Note: the PDK is modified. The flow below ran on IHP SG13G2 with a modified .lib file, in which the cells' delays, pin capacitances and power were randomly rescaled. The results are therefore not those of the original IHP SG13G2. The other PDK files (.lef, .gds, wire RC) are unchanged.

`src/rtl/aes_job_arbiter.sv`:
```
// -----------------------------------------------------------------------------
// aes_job_arbiter
//
// Round-robin job scheduler that lends a single aes_controller datapath to
// NUM_REQ requesters (e.g. DMA channels). The winner keeps the engine for a
// whole job. During that job the scheduler presents the winner's command,
// pulses start, counts completed 128-bit blocks and releases the engine. The
// engine is released on the last block, or on a watchdog timeout when the
// engine stalls.
//
// Ports
//   clk           block clock (s00_axis_aclk domain)
//   reset         asynchronous, active-high reset
//   req_valid     [NUM_REQ]                 requester i has a pending job
//   req_cmd       [NUM_REQ*CMD_WIDTH]       command of requester i
//   req_blocks    [NUM_REQ*BLK_CNT_WIDTH]   job length of requester i (blocks)
//   req_grant     [NUM_REQ]                 one-hot engine owner, held per job
//   req_done      [NUM_REQ]                 1-cycle pulse: job completed
//   req_err       [NUM_REQ]                 1-cycle pulse: zero length / timeout
//   aes_cmd       [CMD_WIDTH]               latched command of current job
//   aes_start     1-cycle pulse, start the job on the engine
//   aes_abort     1-cycle pulse, flush the engine after a timeout
//   aes_blk_done  engine finished one block (1-cycle pulse per block)
//   busy          high in every state except IDLE
//   blk_count     [BLK_CNT_WIDTH]           blocks completed in current job
// -----------------------------------------------------------------------------
module aes_job_arbiter #(
  parameter int NUM_REQ       = 4,
  parameter int CMD_WIDTH     = 32,
  parameter int BLK_CNT_WIDTH = 12,
  parameter int TIMEOUT       = 65535
) (
  input  logic                             clk,
  input  logic                             reset,
  input  logic [NUM_REQ-1:0]               req_valid,
  input  logic [NUM_REQ*CMD_WIDTH-1:0]     req_cmd,
  input  logic [NUM_REQ*BLK_CNT_WIDTH-1:0] req_blocks,
  output logic [NUM_REQ-1:0]               req_grant,
  output logic [NUM_REQ-1:0]               req_done,
  output logic [NUM_REQ-1:0]               req_err,
  output logic [CMD_WIDTH-1:0]             aes_cmd,
  output logic                             aes_start,
  output logic                             aes_abort,
  input  logic                             aes_blk_done,
  output logic                             busy,
  output logic [BLK_CNT_WIDTH-1:0]         blk_count
);

  localparam int IDX_W = (NUM_REQ > 1) ? $clog2(NUM_REQ) : 1;
  localparam int WD_W  = 16;

  typedef enum logic [2:0] {
    S_IDLE  = 3'd0,
    S_START = 3'd1,
    S_RUN   = 3'd2,
    S_DONE  = 3'd3,
    S_ABORT = 3'd4
  } state_t;

  state_t                   r_state;
  logic [IDX_W-1:0]         r_ptr;
  logic [IDX_W-1:0]         r_cur;
  logic [BLK_CNT_WIDTH-1:0] r_job_len;
  logic [BLK_CNT_WIDTH-1:0] r_blk_count;
  logic [WD_W-1:0]          r_wd;
  logic [NUM_REQ-1:0]       r_grant;
  logic [NUM_REQ-1:0]       r_done;
  logic [NUM_REQ-1:0]       r_err;
  logic [CMD_WIDTH-1:0]     r_aes_cmd;
  logic                     r_start;
  logic                     r_abort;
  logic                     r_busy;

  logic                     w_found;
  logic [IDX_W-1:0]         w_win;
  logic [IDX_W-1:0]         w_cand;
  logic [NUM_REQ-1:0]       w_win_oh;
  logic [CMD_WIDTH-1:0]     w_win_cmd;
  logic [BLK_CNT_WIDTH-1:0] w_win_blocks;
  logic [WD_W:0]            w_wd_inc;
  logic                     w_timeout;
  logic                     w_last;
  logic [BLK_CNT_WIDTH-1:0] w_cnt_next;

  // Round-robin search: start one past the previous owner and wrap, so the
  // requester that was just served has the lowest priority.
  always_comb begin
    w_found = 1'b0;
    w_win   = '0;
    w_cand  = '0;
    for (int k = 1; k <= NUM_REQ; k++) begin
      w_cand = IDX_W'((int'(r_ptr) + k) % NUM_REQ);
      if (!w_found && req_valid[w_cand]) begin
        w_found = 1'b1;
        w_win   = w_cand;
      end
    end
  end

  // Select the winner's command/length with constant slices only.
  always_comb begin
    w_win_cmd    = '0;
    w_win_blocks = '0;
    w_win_oh     = '0;
    for (int i = 0; i < NUM_REQ; i++) begin
      if (w_win == IDX_W'(i)) begin
        w_win_cmd    = req_cmd[i*CMD_WIDTH +: CMD_WIDTH];
        w_win_blocks = req_blocks[i*BLK_CNT_WIDTH +: BLK_CNT_WIDTH];
        w_win_oh[i]  = 1'b1;
      end
    end
  end

  // The watchdog value this cycle would reach; hitting TIMEOUT means TIMEOUT
  // consecutive RUN cycles have passed without a completed block.
  assign w_wd_inc   = {1'b0, r_wd} + (WD_W+1)'(1);
  assign w_timeout  = (TIMEOUT != 0) && (w_wd_inc == (WD_W+1)'(TIMEOUT));
  // job_len is never 0 in RUN, so job_len-1 cannot underflow here.
  assign w_last     = (r_blk_count == (r_job_len - BLK_CNT_WIDTH'(1)));
  assign w_cnt_next = (&r_blk_count) ? r_blk_count
                                     : (r_blk_count + BLK_CNT_WIDTH'(1));

  always_ff @(posedge clk or posedge reset) begin
    if (reset) begin
      r_state     <= S_IDLE;
      r_ptr       <= IDX_W'(NUM_REQ - 1);
      r_cur       <= '0;
      r_job_len   <= '0;
      r_blk_count <= '0;
      r_wd        <= '0;
      r_grant     <= '0;
      r_done      <= '0;
      r_err       <= '0;
      r_aes_cmd   <= '0;
      r_start     <= 1'b0;
      r_abort     <= 1'b0;
      r_busy      <= 1'b0;
    end else begin
      // Pulse outputs default low; each state raises them for one cycle.
      r_start <= 1'b0;
      r_abort <= 1'b0;
      r_done  <= '0;
      r_err   <= '0;

      case (r_state)
        S_IDLE: begin
          if (w_found) begin
            r_aes_cmd <= w_win_cmd;
            r_job_len <= w_win_blocks;
            r_cur     <= w_win;
            if (w_win_blocks == '0) begin
              // Reject without granting; moving the pointer lets the others
              // go first on the next scan.
              r_err <= w_win_oh;
              r_ptr <= w_win;
            end else begin
              r_grant     <= w_win_oh;
              r_start     <= 1'b1;
              r_busy      <= 1'b1;
              r_blk_count <= '0;
              r_wd        <= '0;
              r_state     <= S_START;
            end
          end
        end

        S_START: begin
          r_blk_count <= '0;
          r_wd        <= '0;
          r_state     <= S_RUN;
        end

        S_RUN: begin
          // A block completion takes priority over a simultaneous timeout.
          if (aes_blk_done) begin
            r_blk_count <= w_cnt_next;
            r_wd        <= '0;
            if (w_last) begin
              r_done  <= r_grant;
              r_grant <= '0;
              r_state <= S_DONE;
            end
          end else if (w_timeout) begin
            r_abort <= 1'b1;
            r_err   <= r_grant;
            r_grant <= '0;
            r_state <= S_ABORT;
          end else begin
            r_wd <= w_wd_inc[WD_W-1:0];
          end
        end

        S_DONE, S_ABORT: begin
          r_ptr   <= r_cur;
          r_busy  <= 1'b0;
          r_state <= S_IDLE;
        end

        default: begin
          r_grant <= '0;
          r_busy  <= 1'b0;
          r_state <= S_IDLE;
        end
      endcase
    end
  end

  assign req_grant = r_grant;
  assign req_done  = r_done;
  assign req_err   = r_err;
  assign aes_cmd   = r_aes_cmd;
  assign aes_start = r_start;
  assign aes_abort = r_abort;
  assign busy      = r_busy;
  assign blk_count = r_blk_count;

endmodule

```
`config.mk`:
```
export PLATFORM = ihp-sg13g2
export DESIGN_NAME = aes_job_arbiter
export DESIGN_NICKNAME = d
export VERILOG_FILES = /design/src/rtl/aes_job_arbiter.sv
export SDC_FILE = /design/constraint.sdc
export NUM_CORES = 1
export LEC_CHECK = 0
export ABC_AREA = 1
export BUFFER_PORTS_ARGS = -buffer_cell sg13g2_buf_4
export CAP_MARGIN = 5
export CELL_PAD_IN_SITES_DETAIL_PLACEMENT = 1
export CELL_PAD_IN_SITES_GLOBAL_PLACEMENT = 1
export CORE_UTILIZATION = 35
export CTS_BUF_LIST = sg13g2_buf_8
export CTS_CLUSTER_SIZE = 6
export DETAILED_ROUTE_END_ITERATION = 10
export GPL_ROUTABILITY_DRIVEN = 0
export LIB_FILES = /design/modified/sg13g2_stdcell_typ_1p20V_25C.lib
export PLACE_DENSITY_LB_ADDON = 0.1
export SLEW_MARGIN = 40
export SYNTH_ARGS = -nofsm -noshare
export SYNTH_HDL_FRONTEND = slang
export SYNTH_SLANG_ARGS = --single-unit
```
`constraint.sdc`:
```
create_clock -name clk -period 1.45 [get_ports clk]
set_input_delay 0.2175 -clock clk [delete_from_list [all_inputs] [get_ports clk]]
set_output_delay 0.2175 -clock clk [all_outputs]
set_load 0.02 [all_outputs]
```
`ihp-sg13g2_excerpts/config.mk`:
```
# From ihp-sg13g2/config.mk (excerpt)
# The design's config.mk overrides what is set with ?=.
export DONT_USE_CELLS += \
sg13g2_lgcp_1 \
sg13g2_sighold \
sg13g2_slgcp_1 \
sg13g2_dfrbp_2
export CORE_MARGIN ?= 17.5
export PLACE_DENSITY ?= 0.65
export MIN_ROUTING_LAYER    ?= Metal2
export MAX_ROUTING_LAYER    ?= Metal5
```
`ihp-sg13g2_excerpts/tech.lef`:
```
# From ihp-sg13g2/lef/sg13g2_tech.lef (excerpt)
LAYER Metal1
  TYPE ROUTING ;
  DIRECTION HORIZONTAL ;
  PITCH 0.42 ;
  WIDTH 0.16 ;
END Metal1
LAYER Metal2
  TYPE ROUTING ;
  DIRECTION VERTICAL ;
  PITCH 0.48 ;
  WIDTH 0.20 ;
END Metal2
LAYER Metal3
  TYPE ROUTING ;
  DIRECTION HORIZONTAL ;
  PITCH 0.42 ;
  WIDTH 0.20 ;
END Metal3
LAYER Metal4
  TYPE ROUTING ;
  DIRECTION VERTICAL ;
  PITCH 0.48 ;
  WIDTH 0.20 ;
END Metal4
LAYER Metal5
  TYPE ROUTING ;
  DIRECTION HORIZONTAL ;
  PITCH 0.42 ;
  WIDTH 0.20 ;
END Metal5
# From ihp-sg13g2/lef/sg13g2_stdcell.lef (excerpt)
SITE CoreSite
  CLASS CORE ;
  SIZE 0.48 BY 3.78 ;
END CoreSite
```
`ihp-sg13g2_excerpts/setRC.tcl`:
```
# From ihp-sg13g2/setRC.tcl (excerpt)
# kohm/um and pF/um, for estimates until the routed wires are extracted.
set_layer_rc -layer Metal2 -resistance 2.53519E-03 -capacitance 1.69121E-04
set_layer_rc -layer Metal3 -resistance 1.54329E-03 -capacitance 1.82832E-04
set_layer_rc -layer Metal4 -resistance 6.31424E-04 -capacitance 1.66454E-04
set_layer_rc -layer Metal5 -resistance 6.84051E-04 -capacitance 8.57431E-05
set_wire_rc -signal -resistance 2.07259E-03 -capacitance 1.73072E-04
set_wire_rc -clock -resistance 2.48603E-03 -capacitance 1.44812E-04
```
`ihp-sg13g2_excerpts/modified/cells.lib`:
```
/* modified .lib: these are not the original PDK's values */
/* An excerpt, not the whole library; the values are the modified ones that the flow read. It holds,
   for a selection of cell families, the type with the most total area after synthesis of run 1.
   Some cells of the worst setup path after layout of run 1 are included. Some of that path's arcs
   have their delay table, with only the index points near the path's slews and loads. Further
   tables are examples, with their first few index points only. Other cells, attributes and tables
   are omitted. */
/* /design/modified/sg13g2_stdcell_typ_1p20V_25C.lib (modified) */
library (sg13g2_stdcell_typ_1p20V_25C) {
  delay_model : table_lookup;
  capacitive_load_unit (1,pf);
  leakage_power_unit : "1pW";
  time_unit : "1ns";
  voltage_unit : "1V";
  nom_voltage : 1.2;
  power_lut_template (POWER_7x7ds1) {
    variable_1 : input_transition_time;
    variable_2 : total_output_net_capacitance;
  }
  lu_table_template (TIMING_DELAY_7x7ds1) {
    variable_1 : input_net_transition;
    variable_2 : total_output_net_capacitance;
  }
  power_lut_template (passive_POWER_7x1ds1) {
    variable_1 : input_transition_time;
  }
  cell (sg13g2_a21oi_2) {
    area : 14.5152;
    pin (Y) {
      direction : "output";
      function : "!((A1*A2)+B1)";
      timing () {
        related_pin : "A1";
        timing_sense : negative_unate;
        timing_type : combinational;
        cell_rise (TIMING_DELAY_7x7ds1) {
          index_1 ("0.0186, 0.0966");
          index_2 ("0.001, 0.0468");
          values ( \
            "0.0243328, 0.101756", \
            "0.0383598, 0.120209" \
          );
        }
      }
    }
    pin (A1) {
      direction : "input";
      capacitance : 0.00499921;
    }
    pin (A2) {
      direction : "input";
      capacitance : 0.00522904;
    }
    pin (B1) {
      direction : "input";
      capacitance : 0.00485049;
    }
  }
  cell (sg13g2_a22oi_1) {
    area : 10.8486;
    cell_leakage_power : 147.197;
    pin (Y) {
      direction : "output";
      function : "!((A1*A2)+(B1*B2))";
      internal_power () {
        related_pin : "B2";
        rise_power (POWER_7x7ds1) {
          index_1 ("0.0186, 0.0966, 0.174");
          index_2 ("0.001, 0.0234, 0.039");
          values ( \
            "0.0030705, 0.00336044, 0.00334644", \
            "0.00275628, 0.00309213, 0.00316382", \
            "0.00281847, 0.0030691, 0.00305898" \
          );
        }
      }
    }
    pin (A1) {
      direction : "input";
      capacitance : 0.0026691;
    }
    pin (A2) {
      direction : "input";
      capacitance : 0.00266229;
    }
    pin (B1) {
      direction : "input";
      capacitance : 0.00261257;
    }
    pin (B2) {
      direction : "input";
      capacitance : 0.00259324;
    }
  }
  cell (sg13g2_and2_1) {
    area : 9.072;
    cell_leakage_power : 229.809;
    pin (X) {
      direction : "output";
      function : "(A*B)";
      timing () {
        related_pin : "A";
        timing_sense : positive_unate;
        timing_type : combinational;
        cell_rise (TIMING_DELAY_7x7ds1) {
          index_1 ("0.0186, 0.0966, 0.174");
          index_2 ("0.001, 0.0234");
          values ( \
            "0.0417674, 0.0851017", \
            "0.0620469, 0.105994", \
            "0.0753549, 0.119823" \
          );
        }
      }
    }
    pin (A) {
      direction : "input";
      capacitance : 0.00272054;
    }
    pin (B) {
      direction : "input";
      capacitance : 0.00271365;
    }
  }
  cell (sg13g2_buf_8) {
    area : 23.5872;
    cell_leakage_power : 942.058;
    pin (X) {
      direction : "output";
      function : "A";
      timing () {
        related_pin : "A";
        timing_sense : positive_unate;
        timing_type : combinational;
        cell_fall (TIMING_DELAY_7x7ds1) {
          index_1 ("0.0186, 0.0966");
          index_2 ("0.001, 0.1872");
          values ( \
            "0.0586279, 0.119583", \
            "0.0931841, 0.155264" \
          );
        }
      }
    }
    pin (A) {
      direction : "input";
      capacitance : 0.00830881;
    }
  }
  cell (sg13g2_dfrbpq_1) {
    area : 48.9888;
    cell_leakage_power : 505.411;
    pin (Q) {
      direction : "output";
      function : "IQ";
    }
    pin (CLK) {
      direction : "input";
      capacitance : 0.00221574;
      internal_power () {
        rise_power (passive_POWER_7x1ds1) {
          index_1 ("0.0186, 0.0966");
          values ( \
            "0.00740136, 0.00714254" \
          );
        }
      }
    }
    pin (D) {
      direction : "input";
      capacitance : 0.0011357;
    }
    pin (RESET_B) {
      direction : "input";
      capacitance : 0.00406933;
    }
    ff (IQ,IQN) {
      clear : "RESET_B'";
      clocked_on : "CLK";
      next_state : "D";
    }
  }
  cell (sg13g2_dfrbpq_2) {
    area : 50.8032;
    pin (Q) {
      direction : "output";
      function : "IQ";
      timing () {
        related_pin : "CLK";
        timing_sense : non_unate;
        timing_type : rising_edge;
        cell_fall (TIMING_DELAY_7x7ds1) {
          index_1 ("0.0186, 0.0966, 0.174");
          index_2 ("0.001, 0.0468");
          values ( \
            "0.151784, 0.208544", \
            "0.185979, 0.242673", \
            "0.209016, 0.265705" \
          );
        }
      }
    }
    pin (CLK) {
      direction : "input";
      capacitance : 0.00222325;
    }
    pin (D) {
      direction : "input";
      capacitance : 0.00113862;
    }
    pin (RESET_B) {
      direction : "input";
      capacitance : 0.00410458;
    }
    ff (IQ,IQN) {
      clear : "RESET_B'";
      clocked_on : "CLK";
      next_state : "D";
    }
  }
  cell (sg13g2_inv_1) {
    area : 5.4432;
    cell_leakage_power : 93.8748;
    pin (Y) {
      direction : "output";
      function : "!(A)";
      timing () {
        related_pin : "A";
        timing_sense : negative_unate;
        timing_type : combinational;
        cell_rise (TIMING_DELAY_7x7ds1) {
          index_1 ("0.0186, 0.0966");
          index_2 ("0.001, 0.0234, 0.039");
          values ( \
            "0.0133671, 0.055183, 0.0832891", \
            "0.0258917, 0.0827964, 0.112022" \
          );
        }
      }
    }
    pin (A) {
      direction : "input";
      capacitance : 0.00326889;
    }
  }
  cell (sg13g2_mux2_1) {
    area : 18.144;
    cell_leakage_power : 431.093;
    pin (X) {
      direction : "output";
      function : "(!S*A0)+(S*A1)";
      timing () {
        related_pin : "A0";
        timing_sense : positive_unate;
        timing_type : combinational;
        cell_rise (TIMING_DELAY_7x7ds1) {
          index_1 ("0.0186, 0.0966");
          index_2 ("0.001, 0.0234");
          values ( \
            "0.0482127, 0.0913093", \
            "0.0698852, 0.113185" \
          );
        }
      }
    }
    pin (A0) {
      direction : "input";
      capacitance : 0.00339227;
    }
    pin (A1) {
      direction : "input";
      capacitance : 0.00351922;
    }
    pin (S) {
      direction : "input";
      capacitance : 0.00616138;
    }
  }
  cell (sg13g2_nand2_2) {
    area : 10.8864;
    cell_leakage_power : 255.346;
    pin (Y) {
      direction : "output";
      function : "!(A*B)";
      timing () {
        related_pin : "B";
        timing_sense : negative_unate;
        timing_type : combinational;
        cell_fall (TIMING_DELAY_7x7ds1) {
          index_1 ("0.0186, 0.0966, 0.174");
          index_2 ("0.001, 0.0468, 0.078");
          values ( \
            "0.036223, 0.14384, 0.215651", \
            "0.0619439, 0.183765, 0.25635", \
            "0.0763844, 0.217839, 0.293712" \
          );
        }
      }
    }
    pin (A) {
      direction : "input";
      capacitance : 0.00475288;
    }
    pin (B) {
      direction : "input";
      capacitance : 0.00485616;
    }
  }
  cell (sg13g2_nor2_1) {
    area : 7.2576;
    cell_leakage_power : 75.4604;
    pin (Y) {
      direction : "output";
      function : "!(A+B)";
      timing () {
        related_pin : "B";
        timing_sense : negative_unate;
        timing_type : combinational;
        cell_fall (TIMING_DELAY_7x7ds1) {
          index_1 ("0.0186, 0.0966");
          index_2 ("0.001, 0.0234");
          values ( \
            "0.013602, 0.0457192", \
            "0.0267818, 0.0742642" \
          );
        }
      }
      internal_power () {
        related_pin : "B";
        rise_power (POWER_7x7ds1) {
          index_1 ("0.0186, 0.0966, 0.174");
          index_2 ("0.001, 0.0234");
          values ( \
            "0.00173909, 0.00206437", \
            "0.00167415, 0.00186717", \
            "0.00179412, 0.00184995" \
          );
        }
      }
    }
    pin (A) {
      direction : "input";
      capacitance : 0.00252376;
    }
    pin (B) {
      direction : "input";
      capacitance : 0.00242282;
    }
  }
  cell (sg13g2_xnor2_1) {
    area : 14.5152;
    cell_leakage_power : 200.61;
    pin (Y) {
      direction : "output";
      function : "!(A^B)";
      timing () {
        related_pin : "A";
        timing_sense : non_unate;
        timing_type : combinational;
        cell_rise (TIMING_DELAY_7x7ds1) {
          index_1 ("0.0186, 0.0966");
          index_2 ("0.001, 0.0234, 0.039");
          values ( \
            "0.0473246, 0.162181, 0.240422", \
            "0.0712859, 0.190167, 0.268725" \
          );
        }
      }
    }
    pin (A) {
      direction : "input";
      capacitance : 0.00505961;
    }
    pin (B) {
      direction : "input";
      capacitance : 0.00457948;
    }
  }
}
```
Results with the modified .lib:
# Word level (Yosys, flattened, before mapping)
# Cells that the tools add are included.
[word_totals] ff_bits=94 elab_cells=135 in_bits=183 output_inout_bits=59
[classes] n_reduce_logical=22 mux=70 eq_ne=17 add_sub_neg=7 n_lt_le_gt_ge=4 bitwise=2
[ops] operator="32-bit 2-to-1 mux" count=4
[ops] operator="12-bit 2-to-1 mux" count=8
[ops] operator="16-bit 2-to-1 mux" count=4
[ops] operator="4-bit 2-to-1 mux" count=12
[ops] operator="16-bit one-hot mux with 3 select lines" count=1
[ops] operator="12-bit one-hot mux with 3 select lines" count=1
[ops] operator="1-bit 2-to-1 mux" count=20
[ops] operator="16-bit by 1-bit adder with 17-bit output, second input constant" count=1
[ops] operator="17-bit by 16-bit equality test with 1-bit output, second input constant" count=1
[ops] operator="3-bit 2-to-1 mux" count=5
[ops] operator="12-bit by 1-bit adder with 12-bit output, second input constant" count=1
[ops] operator="12-bit equality test" count=1
[ops] operator="12-bit zero test" count=1
[ops] operator="2-bit by 3-bit < comparator with 1-bit output, second input constant" count=4
[ops] operator="2-bit 2-to-1 mux" count=6
[ops] operator="4-bit one-hot mux with 3 select lines" count=1
[ops] operator="12-bit AND reduction" count=1
[ops] operator="12-bit by 1-bit subtractor with 12-bit output, second input constant" count=1
[ops] operator="2-bit inequality test, second input constant" count=5
[ops] operator="5-bit AND reduction" count=2
[ops] operator="3-bit inequality test, second input constant" count=3
[ops] operator="3-bit one-hot mux with 3 select lines" count=1
[ops] operator="1-bit binary-select mux with 2-bit select" count=4
[ops] operator="4-bit one-hot mux with 2 select lines" count=1
[ops] operator="21 further kinds" count=33

# Depth between registers and ports, before layout
# Gate-level depths: netlist of run 1.
[logic_depth] ltp_word=22 mapped_depth=27 ltp_nobuf=24

# Worst setup path after synthesis of run 1
# No wires, ideal clock.
[synth_path] path_type="reg-to-reg" startpoint="reg r_ptr[0]" endpoint="reg r_wd[15]" setup_slack_ns=0.087 arrival_time_ns=1.262 period_less_slack_ns=1.363 setup_ns=0.101 required_time_ns=1.349 path_stages_with_launch=27 cell_sequence="dfrbpq_1 > buf_8 > nor2_2 > nor2_1 > nor2_2 > nor2_1 > nor2b_2 > nor2_2 > nor2_2 > buf_8 > nor2_2 > buf_8 > a22oi_1 > nand2_2 > nor2_2 > inv_1 > nor3_2 > nand2_2 > a21oi_2 > nor2_2 > inv_2 > nor2_2 > buf_8 > buf_16 > nor2_2 > nor2_2 > inv_2"
[synth_between] elab_chain_cells=21 elab_cells_between_ends=38 cone_classes="add/sub (4); eq/ne (5); mux (20); reduce/logical (9)"
[synth_lines] element="start, declared" line="61" text="logic [IDX_W-1:0] r_ptr;"
[synth_lines] element="start signal, assigned" line="126" text="r_ptr <= IDX_W'(NUM_REQ - 1);"
[synth_lines] element="start signal, assigned" line="155" text="r_ptr <= w_win;"
[synth_lines] element="start signal, assigned" line="194" text="r_ptr <= r_cur;"
[synth_lines] element="2-bit by 1-bit adder with 2-bit output" line="92" text="w_cand = IDX_W'((int'(r_ptr) + k) % NUM_REQ);"
[synth_lines] element="1-bit binary-select mux with 2-bit select" line="93" text="if (!w_found && req_valid[w_cand]) begin"
[synth_lines] element="1-bit 2-to-1 mux (not written as such)" line="93"
[synth_lines] element="1-bit 2-to-1 mux" line="93"
[synth_lines] element="1-bit zero test" line="93"
[synth_lines] element="1-bit logical AND" line="93"
[synth_lines] element="1-bit 2-to-1 mux" line="93"
[synth_lines] element="1-bit zero test" line="93"
[synth_lines] element="[2 not listed]"
[synth_lines] element="1-bit zero test" line="93"
[synth_lines] element="1-bit logical AND" line="93"
[synth_lines] element="2-bit 2-to-1 mux" line="93"
[synth_lines] element="2-bit zero test" line="106" text="if (w_win == IDX_W'(i)) begin"
[synth_lines] element="12-bit 2-to-1 mux (4 in series)" line="106"
[synth_lines] element="12-bit zero test" line="151" text="if (w_win_blocks == '0) begin"
[synth_lines] element="2-bit inequality test (no line)"
[synth_lines] element="4-bit AND reduction (no line) (*)"
[synth_lines] element="end signal, assigned" line="189" text="r_wd <= w_wd_inc[WD_W-1:0];"
[synth_lines] element="end, declared" line="65" text="logic [WD_W-1:0] r_wd;"
# Mark *: on every way between the ends. The rest lies on a longest branch, timed or not. The select of a mux whose other input is x is not followed.
# A chain may end at the register's enable or synchronous reset.

# Worst setup path after layout of run 1
[layout_path] startpoint="reg r_ptr[0]" endpoint="reg r_wd[11]"
# The elaborated chain is that of the path after synthesis.

# Cells and area after synthesis of run 1, for the excerpt's cell types
[synth_cell_usage] lib_cell="dfrbpq_1" count=94 area_um2=4604.9
[synth_cell_usage] lib_cell="nor2_1" count=213 area_um2=1545.9
[synth_cell_usage] lib_cell="a22oi_1" count=77 area_um2=835.3
[synth_cell_usage] lib_cell="inv_1" count=122 area_um2=664.1
[synth_cell_usage] lib_cell="and2_1" count=36 area_um2=326.6
[synth_cell_usage] lib_cell="buf_8" count=11 area_um2=259.5
[synth_cell_usage] lib_cell="xnor2_1" count=11 area_um2=159.7
[synth_cell_usage] lib_cell="nand2_2" count=11 area_um2=119.8
[synth_cell_usage] lib_cell="a21oi_2" count=4 area_um2=58.1
[synth_cell_usage] lib_cell="mux2_1" count=3 area_um2=54.4
[synth_cell_usage] lib_cell="other types (19)" count=266 area_um2=2627.3
[synth_cell_usage] lib_cell="total" count=848 area_um2=11255.4

# Worst setup path after layout of run 1, arc by arc
# Extracted parasitics: loads include the wires, and delays are computed at the effective capacitance, not at the whole load.
[layout_path_start] path_type="reg-to-reg" launch_clk_at_ns=0.2121
[layout_path_arcs] lib_cell="dfrbpq_2" pins="CLK to Q" edges="rise to fall" input_wire_delay_ns=0.0000 input_slew_ns=0.0280 fanout=2 load_cap_pF=0.0156 arc_delay_ns=0.1739
[layout_path_arcs] lib_cell="buf_8" pins="A to X" edges="fall to fall" input_wire_delay_ns=0.0003 input_slew_ns=0.0336 fanout=8 load_cap_pF=0.0690 arc_delay_ns=0.0870
[layout_path_arcs] lib_cell="inv_8" pins="A to Y" edges="fall to rise" input_wire_delay_ns=0.0010 input_slew_ns=0.0376 fanout=8 load_cap_pF=0.0400 arc_delay_ns=0.0228
[layout_path_arcs] lib_cell="nor2_2" pins="B to Y" edges="rise to fall" input_wire_delay_ns=0.0005 input_slew_ns=0.0195 fanout=2 load_cap_pF=0.0080 arc_delay_ns=0.0178
[layout_path_arcs] lib_cell="nor3_2" pins="C to Y" edges="fall to rise" input_wire_delay_ns=0.0000 input_slew_ns=0.0155 fanout=4 load_cap_pF=0.0201 arc_delay_ns=0.0816
[layout_path_arcs] lib_cell="nor2_2" pins="B to Y" edges="rise to fall" input_wire_delay_ns=0.0002 input_slew_ns=0.0962 fanout=2 load_cap_pF=0.0110 arc_delay_ns=0.0373
[layout_path_arcs] lib_cell="nor3_2" pins="C to Y" edges="fall to rise" input_wire_delay_ns=0.0001 input_slew_ns=0.0238 fanout=1 load_cap_pF=0.0051 arc_delay_ns=0.0411
[layout_path_arcs] lib_cell="inv_1" pins="A to Y" edges="rise to fall" input_wire_delay_ns=0.0000 input_slew_ns=0.0418 fanout=1 load_cap_pF=0.0057 arc_delay_ns=0.0249
[layout_path_arcs] lib_cell="a21oi_2" pins="A2 to Y" edges="fall to rise" input_wire_delay_ns=0.0000 input_slew_ns=0.0177 fanout=7 load_cap_pF=0.0536 arc_delay_ns=0.1165
[layout_path_arcs] lib_cell="buf_2" pins="A to X" edges="rise to rise" input_wire_delay_ns=0.0008 input_slew_ns=0.1366 fanout=3 load_cap_pF=0.0134 arc_delay_ns=0.1167
[layout_path_arcs] lib_cell="nor3_1" pins="B to Y" edges="rise to fall" input_wire_delay_ns=0.0001 input_slew_ns=0.0391 fanout=1 load_cap_pF=0.0040 arc_delay_ns=0.0260
[layout_path_arcs] lib_cell="nor2_1" pins="A to Y" edges="fall to rise" input_wire_delay_ns=0.0000 input_slew_ns=0.0175 fanout=1 load_cap_pF=0.0065 arc_delay_ns=0.0456
[layout_path_arcs] lib_cell="nand2_2" pins="B to Y" edges="rise to fall" input_wire_delay_ns=0.0001 input_slew_ns=0.0425 fanout=2 load_cap_pF=0.0095 arc_delay_ns=0.0648
[layout_path_arcs] lib_cell="nor2_2" pins="B to Y" edges="fall to rise" input_wire_delay_ns=0.0001 input_slew_ns=0.0458 fanout=1 load_cap_pF=0.0040 arc_delay_ns=0.0296
[layout_path_arcs] lib_cell="inv_1" pins="A to Y" edges="rise to fall" input_wire_delay_ns=0.0000 input_slew_ns=0.0241 fanout=1 load_cap_pF=0.0062 arc_delay_ns=0.0220
[layout_path_arcs] lib_cell="nor3_2" pins="B to Y" edges="fall to rise" input_wire_delay_ns=0.0000 input_slew_ns=0.0166 fanout=2 load_cap_pF=0.0219 arc_delay_ns=0.0972
[layout_path_arcs] lib_cell="nand2_2" pins="A to Y" edges="rise to fall" input_wire_delay_ns=0.0008 input_slew_ns=0.1024 fanout=2 load_cap_pF=0.0111 arc_delay_ns=0.0828
[layout_path_arcs] lib_cell="a21oi_2" pins="A1 to Y" edges="fall to rise" input_wire_delay_ns=0.0001 input_slew_ns=0.0613 fanout=2 load_cap_pF=0.0108 arc_delay_ns=0.0491
[layout_path_arcs] lib_cell="nor2_2" pins="B to Y" edges="rise to fall" input_wire_delay_ns=0.0002 input_slew_ns=0.0450 fanout=2 load_cap_pF=0.0119 arc_delay_ns=0.0267
[layout_path_arcs] lib_cell="inv_2" pins="A to Y" edges="fall to rise" input_wire_delay_ns=0.0002 input_slew_ns=0.0225 fanout=2 load_cap_pF=0.0115 arc_delay_ns=0.0222
[layout_path_arcs] lib_cell="nor2_2" pins="B to Y" edges="rise to fall" input_wire_delay_ns=0.0001 input_slew_ns=0.0196 fanout=5 load_cap_pF=0.0441 arc_delay_ns=0.0436
[layout_path_arcs] lib_cell="buf_2" pins="A to X" edges="fall to fall" input_wire_delay_ns=0.0004 input_slew_ns=0.0481 fanout=2 load_cap_pF=0.0091 arc_delay_ns=0.0797
[layout_path_arcs] lib_cell="nor2_1" pins="B to Y" edges="fall to rise" input_wire_delay_ns=0.0001 input_slew_ns=0.0256 fanout=1 load_cap_pF=0.0033 arc_delay_ns=0.0316
[layout_path_arcs] lib_cell="nor2_1" pins="B to Y" edges="rise to fall" input_wire_delay_ns=0.0000 input_slew_ns=0.0288 fanout=1 load_cap_pF=0.0040 arc_delay_ns=0.0199
[layout_path_arcs] lib_cell="inv_1" pins="A to Y" edges="fall to rise" input_wire_delay_ns=0.0000 input_slew_ns=0.0166 fanout=1 load_cap_pF=0.0018 arc_delay_ns=0.0146
[layout_path_end] arrival_time_ns=1.5922 required_time_ns=1.5606 setup_slack_ns=-0.0316

Results with the modified .lib:
==> metrics.csv, run 1 <==
metric,value,unit
status,"complete, but fails checks",
violations,"fanout limit, setup timing",
critical_path_class,flip-flop to flip-flop,
clock.fmax,674.9,MHz
ant_nets,0,
finish.net_count,1384,
crit_fanout,8,
grt_pass1_wl,49.57,mm
grt_antenna_before_repair,0,
finalSetupViolations,29,
h-tree-depth,4,
cp_slowest_cell,dfrbpq_2,
grt_start_max_net_pins,17,
drv_slew,0,
io_pins,242,
synth_area_leaders,"dfrbpq_1 41%, nor2_1 14%, a22oi_1 7.4%",
cts_tree,done,
synth-seq-cells,94,
worst_slack,-31.63,ps
clk_pin_slew,30,ps
rsz0062_at_grt,yes,
synth_area_leader_cell,dfrbpq_1,
hp-class,input pin to flip-flop,
nWellTaps,0,
fin_skew,5.278,ps
place_ws,-108.0,ps
dieArea,45950,um^2
final_cell_mix,"247 x buf_4, 186 x nor2_1, 123 x inv_1",
tightest_slew,201.6,ps
critPathTopFamily,simple AND/OR/NAND/NOR gates,
overflow,0,
drcViolationCount,0,
rows,47,
arrival,1590,ps
layout_commonest_cell,buf_4,
die_h,214.4,um
die_w,214.4,um
hold_violations,0,
synthCells,848,
clock_path_buffers,2,
numCtsBuffers,17,
portBuffers,241,
synth_top_area_share,40.91,%
syn_to_final_growth,43.27,%
drt-total-wl,33.00,mm
drv_fanout,1,
synth.avg_cell_area,13.28,um^2
path_cells,buf_8 > inv_8 > nor2_2 > nor3_2 > nor2_2 > nor3_2 > inv_1 > a21oi_2 > buf_2 > nor3_1 > nor2_1 > nand2_2 > nor2_2 > inv_1 > nor3_2 > nand2_2 > a21oi_2 > nor2_2 > inv_2 > nor2_2 > buf_2 > nor2_1 > nor2_1 > inv_1,
initial_core_util,35.39,%
max_cap_violations,0,
required,1560,ps
syn_area,11260,um^2
fillers,2293,
yosysWarnings,1,
drive_gt1_share,34.72,%
period_minus_slack,1482,ps
drt_iter0_drc,199,
yosysSeqAreaShare,40.91,%
ys_types,29,
antenna_cells,0,
fin_hold_ws,187.1,ps
critPathBufInv,8,
cts_hold_buffers,0,
vias,6512,
dominantRegCellSynth,dfrbpq_1,
core-area,31810,um^2
clockRootBuffer,buf_8,
wl_per_cell,27.47,um
grtUsageTotal,9.550,%
vias_per_cell,5.422,
grt_pass1_vias,7287,
critPathMaxStageDelay,170,ps
final_core_util,50.71,%
clock-sinks,94,
clk_latency,210,ps
first_pass_iters,4,
path_common_cell,nor2_2,
post-dp-hpwl,28.13,mm
slew_headroom,91.96,%
fin_crit_sh,102.2,%
synth_nets,1031,
cp-start-kind,flip-flop,
cp-end-kind,flip-flop,
[Yosys cell counts (4+ instances only)]
cell type and n:
and2_1 36, a21oi_1 74, buf_1 24, dfrbpq_1 94, and3_1 4, nand2_1 10
nor2b_1 10, nor2_2 40, nor3_2 11, inv_1 122, buf_8 11, a22oi_1 77
nor3_1 68, nor2_1 213, xnor2_1 11, nand2_2 11, nor4_2 4, inv_2 7
a21oi_2 4
[metrics by stage]
| step | setup TNS [ps] | cell area (um^2) | std cells |
|---|---|---|---|
| 2_1_floorplan | 0 | 11260 | 848 |
| 3_3_place_gp | -1706 | 15230 | 1161 |
| 3_5_place_dp | -2960 | 15230 | 1161 |
| 4_1_cts | -554.6 | 15890 | 1193 |
| 5_1_grt | -6041 | 16130 | 1201 |
| 6_report | -447.6 | 16130 | 1201 |
[worst register-to-register path, delay by kind of cell (launching register included)]
| family | cells | stage delay, ps |
|---|---|---|
| AO/OA/AOI/OAI | 2 | 170 |
| buffers and inverters | 8 | 380 |
| flip-flops | 1 | 170 |
| AND/OR/NAND/NOR | 14 | 650 |
[repair_timing]
item,in CTS,in global routing
setup buffers,13,8
gates cloned,0,0
setup endpoints to repair,47,60
pin swaps,7,18
endpoints found under the hold margin,0,0
gates resized for setup,28,45
[flip-flops by register name (all words and copies together) (netlist names)]
| signal | flops |
|---|---|
| busy | 1 |
| r_cur | 2 |
| r_state | 3 |
| r_ptr | 2 |
| aes_start | 1 |
| blk_count | 12 |
| r_wd | 16 |
| req_done | 4 |
| req_err | 4 |
| aes_cmd | 32 |
| aes_abort | 1 |
| req_grant | 4 |
| r_job_len | 12 |
[per-layer routing]
layer / wire [um] / global-route usage (%)
Metal5: 6 / 0
Metal2: 16960 / 21.94
Metal4: 246 / 0
Metal3: 15780 / 16.69
[cell families (layout without fill, tap and decap cells)]
kind of cell / count (synthesis) / after routing / share of synthesized area [%]
DFF: 94 / 94 / 40.91
buffers and inverters: 169 / 522 / 11.03
AOI/OAI and AO/OA: 157 / 157 / 14.13
muxes: 3 / 3 / 0.4836
and+or+nand+nor: 413 / 413 / 31.90
xor gates and xnor gates: 12 / 12 / 1.548
[path summary, 6_finish.rpt]
check | start | end | slack [ps] | depth (start not counted)
max in group asynchronous | reset | aes_cmd[15] | 740 | 4
min | aes_blk_done | r_state[2] | 190 | 4
max reg2reg | r_ptr[0] | r_wd[11] | -30 | 24
min reg2reg | aes_cmd[13] | aes_cmd[13] | 240 | 2
max | r_ptr[0] | r_wd[11] | -30 | 24
min in group asynchronous | reset | aes_cmd[11] | 260 | 2
[cell type report]
class / count / area (um^2) / share of cell area, %
Clock buffer: 17 / 401.0 / 2.486
Multi-Input combinational cell: 585 / 5558 / 34.45
Sequential cell: 94 / 4609 / 28.57
Clock inverter: 2 / 10.89 / 0.06749
Timing Repair Buffer: 371 / 4792 / 29.71
Inverter: 132 / 760.2 / 4.713
Power of run 1 is not shown: default switching activity piles up to over one toggle a cycle in this logic, so the estimate is an artifact.
==> run 2: changes to the inputs <==
--- a/config.mk
+++ b/config.mk
@@ -10,7 +10,7 @@
 export CAP_MARGIN = 5
 export CELL_PAD_IN_SITES_DETAIL_PLACEMENT = 1
 export CELL_PAD_IN_SITES_GLOBAL_PLACEMENT = 1
-export CORE_UTILIZATION = 35
+export CORE_UTILIZATION = 42
 export CTS_BUF_LIST = sg13g2_buf_8
 export CTS_CLUSTER_SIZE = 6
 export DETAILED_ROUTE_END_ITERATION = 10
==> constraint.sdc (replaced) <==
create_clock -name clk -period 1.8 [get_ports clk]
set_input_delay 0.27 -clock clk [delete_from_list [all_inputs] [get_ports clk]]
set_output_delay 0.27 -clock clk [all_outputs]
set_load 0.02 [all_outputs]
Results with the modified .lib:
==> metrics.csv, run 2 (synthesis gave the netlist of run 1 again) <==
metric,value,unit,change
status,"complete, but fails checks",,
violations,fanout limit,,
setup-tns-final,0,ps,+447.6 ps
place_area,14840,um^2,-2.5%
hp-class,flip-flop to flip-flop,,
vias,6324,,-2.9%
grt_start_max_net_pins,17,,unchanged
rows,42,,-11%
drt_iter0_drc,196,,-1.5%
grtUsageTotal,10.92,%,+1.4 points
die_h,198.7,um,-7.3%
cts_setup_buffers,0,,-13
fin_crit_sh,91.10,%,-11 points
fillers,1857,,-19%
critPathTopFamily,simple AND/OR/NAND/NOR gates,,
grt_antenna_before_repair,0,,unchanged
critPathMaxStageDelay,210,ps,+40 ps
final_cell_mix,"241 x buf_4, 213 x nor2_1, 124 x inv_1",,
h-tree-depth,4,,unchanged
clk_latency,210,ps,about the same
numCtsBuffers,17,,unchanged
portBuffers,241,,unchanged
critical_path_class,flip-flop to flip-flop,,
grt_pass1_wl,48.87,mm,-1.4%
cp-start-kind,flip-flop,,
hold_path.startpoint,aes_cmd[17],,
drcViolationCount,0,,unchanged
design_area,15260,um^2,-5.4%
finalSetupViolations,0,,-100%
tightest_slew,208.7,ps,+7.097 ps
post-dp-hpwl,27.46,mm,-2.4%
drv_slew,0,,unchanged
ant_nets,0,,unchanged
layout_commonest_cell,buf_4,,
syn_to_final_growth,35.55,%,
hold_depth,2,,-2
wl_per_cell,27.83,um,+1.3%
drv_fanout,1,,unchanged
first_pass_iters,4,,unchanged
path_common_cell,nor2_2,,
rr_worst_depth,24,,unchanged
hold_violations,0,,unchanged
overflow,0,,unchanged
max_cap_violations,0,,unchanged
clockRootBuffer,buf_8,,
initial_core_util,43.45,%,+8.1 points
nWellTaps,0,,unchanged
antenna_cells,0,,unchanged
worstReg2RegStart,r_ptr[0],,
ff2ff_setup_slack,160,ps,+190 ps
clock_path_buffers,2,,unchanged
cp-end-kind,flip-flop,,
cp_slowest_cell,dfrbpq_2,,
largest_register_ffs,32,,unchanged
rsz0062_at_grt,no,,
finish.net_count,1328,,-4.0%
arrival,1750,ps,+160 ps
required,1910,ps,+350 ps
vias_per_cell,5.523,,+1.9%
fin_skew,7.775,ps,+2.497 ps
core-area,25910,um^2,-19%
crit_fanout,8,,unchanged
clock.fmax,609.8,MHz,-9.6%
grt_pass1_vias,7146,,-1.9%
path_cells,buf_8 > nor2_1 > nor3_2 > nor2_2 > nor3_2 > inv_1 > a21oi_2 > buf_2 > buf_8 > nor3_1 > nor2_2 > nand2_2 > nor2_2 > inv_1 > nor3_2 > nand2_2 > a21oi_2 > nor2_2 > inv_2 > nor2_2 > buf_2 > nor2_1 > nor2_1 > inv_1,,
timing.rr.end,r_wd[6],,
drt-total-wl,31.86,mm,-3.4%
drive_gt1_share,30.57,%,-4.2 points
die_w,198.7,um,-7.3%
clock-sinks,94,,unchanged
critPathBufInv,8,,unchanged
cts_tree,done,,
period_minus_slack,1640,ps,+158.2 ps
clk_pin_slew,30,ps,about the same
io_pins,242,,unchanged
slew_headroom,91.68,%,-0.28 points
whs_endpoint,aes_cmd[17],,
dieArea,39490,um^2,-14%
-- run 2: changes by cell type in the layout (fill, tap and decap cells not counted), moves of 2 or more --
cell and delta:
buf_8 -15, nor2_1 +27, nor2_2 -27, buf_2 -8, buf_1 -27, buf_4 -6, nor3_1 +2, a21oi_2 -5
nor3_2 -2, a21oi_1 +5
-- run 2: final cells by class --
type / instances / area, um^2 / area share, %
flip-flops and latches: 94 / 4607 / 30.19
inverters: 132 / 747.5 / 4.898
clock inverters: 2 / 10.89 / 0.07134
multi-input cells: 585 / 5412 / 35.47
repair buffers: 315 / 4082 / 26.75
clock buffers: 17 / 401.0 / 2.628
-- run 2: worst min-delay path: cells and delay by family (launching register included) --
family | cells | cell delay [ps]
flops | 1 | 160
compound gates | 1 | 10
simple gates | 1 | 40
-- run 2: metal layers --
layer	up-vias	track usage, %	wire (um)
Metal4	2	0.2020	693
Metal3	73	19.00	15140
Metal2	2822	25.02	16010
Metal1	3427	-	-
Metal5	-	0	8
-- run 2: how the worst max path moves through the flow --
stage / from / end / depth (start not counted)
global route: r_ptr[0] / r_wd[7] / 25
global placement: r_ptr[0] / aes_cmd[9] / 15
CTS: r_ptr[0] / aes_cmd[9] / 15
finish: r_ptr[0] / r_wd[6] / 24
detailed placement: r_ptr[0] / aes_cmd[9] / 15
floorplan: r_ptr[0] / r_wd[15] / 26
-- run 2: stage by stage --
step	std cells	worst slack [ps]	hold WS, ps	utilization [%]
after floorplan	848	437.1	218.5	-
after global placement	1126	129.0	229.1	57.29
after detailed placement	1126	72.37	232.3	57.29
after CTS	1145	78.35	232.5	58.88
after global routing	1145	15.05	227.1	58.90
final	1145	160.2	238.1	58.90
-- run 2: repair_timing --
item,CTS,global route
resized for setup,0,3
setup endpoints to repair,0,29
hold endpoints to repair,0,0
hold buffers,0,0
Power of run 2 is left out for the same reason.
==> run 3: changes to the inputs <==
--- a/config.mk
+++ b/config.mk
@@ -21,3 +21,4 @@
 export SYNTH_ARGS = -nofsm -noshare
 export SYNTH_HDL_FRONTEND = slang
 export SYNTH_SLANG_ARGS = --single-unit
+export TNS_END_PERCENT = 20
==> constraint.sdc (replaced) <==
create_clock -name clk -period 1.9 [get_ports clk]
set_input_delay 0.285 -clock clk [delete_from_list [all_inputs] [get_ports clk]]
set_output_delay 0.285 -clock clk [all_outputs]
set_load 0.02 [all_outputs]
Results with the modified .lib:
==> metrics.csv, run 3 (synthesis gave the netlist of run 1 again) <==
metric,value,unit,change
drcViolationCount,0,,unchanged
status,"complete, but fails checks",,
die_h,198.7,um,unchanged
layout.cells.non_filler,1142,,-0.26%
arrival,1850,ps,+100 ps
overflow,0,,unchanged
rows,42,,unchanged
drt_iter0_drc,289,,+47%
wl_per_cell,28.27,um,+1.6%
ff2ff_setup_slack,160,ps,about the same
drv_fanout,1,,unchanged
vias,6420,,+1.5%
tightest_slew,240.6,ps,+31.93 ps
setup-tns-final,0,ps,unchanged
dr_wl_metal3,15.32,mm,+1.1%
hold_violations,0,,unchanged
cts_hold_buffers,0,,unchanged
clock-sinks,94,,unchanged
largest_register_ffs,32,,unchanged
post-dp-hpwl,27.92,mm,+1.7%
clock_path_buffers,2,,unchanged
finish.net_count,1325,,-0.23%
cp-start-kind,flip-flop,,
hold_path.startpoint,r_cur[0],,
layout_commonest_cell,buf_4,,
multi_input_area,5412,um^2,unchanged
clk_latency,210,ps,about the same
numCtsBuffers,17,,unchanged
fillers,1840,,-0.92%
ant_nets,0,,unchanged
grt_pass1_vias,7131,,-0.21%
worstReg2RegStart,r_ptr[0],,
hold_depth,2,,unchanged
clock.fmax,573.1,MHz,-6.0%
drt-total-wl,32.28,mm,+1.3%
timing.rr.end,aes_cmd[5],,
wirelength_metal2,16.39,mm,+2.4%
cp-end-kind,flip-flop,,
grt_start_max_net_pins,17,,unchanged
vias_per_cell,5.622,,+1.8%
portBuffers,241,,unchanged
drive_gt1_share,30.39,%,-0.18 points
finalSetupViolations,0,,unchanged
slew_headroom,90.40,%,-1.3 points
period_minus_slack,1745,ps,+105.1 ps
placed_cells,1123,,-0.27%
hp-class,flip-flop to flip-flop,,
grt_antenna_before_repair,0,,unchanged
core-area,25910,um^2,unchanged
routed-wl-metal4,573,um,-17%
clk_pin_slew,30,ps,about the same
rr_worst_depth,16,,-33%
violations,fanout limit,,
first_pass_iters,4,,unchanged
die_w,198.7,um,unchanged
fin_skew,5.638,ps,-2.137 ps
max_cap_violations,0,,unchanged
seqCellArea,4605,um^2,about the same
syn_to_final_growth,35.05,%,
h-tree-depth,4,,unchanged
grt_pass1_wl,49.25,mm,+0.77%
grtUsageTotal,10.99,%,+0.072 points
final_core_util,58.68,%,-0.22 points
dieArea,39490,um^2,unchanged
drv_slew,0,,unchanged
critical_path_class,flip-flop to flip-flop,,
cts_tree,done,,
cts_resized,0,,unchanged
final_cell_mix,"241 x buf_4, 213 x nor2_1, 124 x inv_1",,
nWellTaps,0,,unchanged
clockRootBuffer,buf_8,,
cts_setup_buffers,0,,unchanged
rsz0062_at_grt,no,,
required,2000,ps,+90 ps
fin_crit_sh,91.84,%,+0.74 points
antenna_cells,0,,unchanged
io_pins,242,,unchanged
design_area,15200,um^2,-0.37%
whs_endpoint,r_cur[0],,
crit_fanout,8,,unchanged
initial_core_util,43.45,%,unchanged
setup.worst_path.start,r_ptr[0],,
place_area,14790,um^2,-0.38%
==> run 3: final cells by class <==
type / count / area share, %
Clock buffer: 17 / 2.637
Timing Repair Buffer: 312 / 26.49
Multi-Input combinational cell: 585 / 35.60
Inverter: 132 / 4.916
Clock inverter: 2 / 0.07160
Sequential cell: 94 / 30.29
==> run 3: through the flow <==
step,worst slack [ps],hold WS (ps)
floorplan,526.8,218.5
global placement,201.4,229.4
detailed placement,129.6,227.0
CTS,113.7,235.2
global route,1.677,240.9
finish,155.0,235.3
==> run 3: layer usage <==
metal   global-route usage [%]  vias to the layer above  part of all wire, %
Metal1                       -                     3415                    -
Metal2                   25.77                     2944                   51
Metal4                  0.1010                        0                  1.8
Metal5                       0                        -                    0
Metal3                   18.74                       61                   47
==> run 3: critical path, stage by stage (launching register included) <==
cell	delay, ps
dfrbpq_1	230
buf_2	150
nor2_1	50
nor3_2	90
nor3_2	40
nor2b_2	30
nor2_2	20
nor2_2	90
inv_4	40
nor2_2	80
buf_1	140
buf_1	160
buf_1	180
buf_1	170
a22oi_1	60
and2_1	50
a21oi_1	40
==> run 3: worst max path at each step <==
| stage | slack [ps] | endpoint |
|---|---|---|
| 3_3_place_gp | 200 | aes_cmd[5] |
| 5_1_grt | 2 | aes_cmd[5] |
| 2_1_floorplan | 530 | r_wd[15] |
| 3_5_place_dp | 130 | aes_cmd[16] |
| 4_1_cts | 110 | aes_cmd[20] |
| 6_report | 160 | aes_cmd[5] |
Power of run 3 is left out for the same reason.
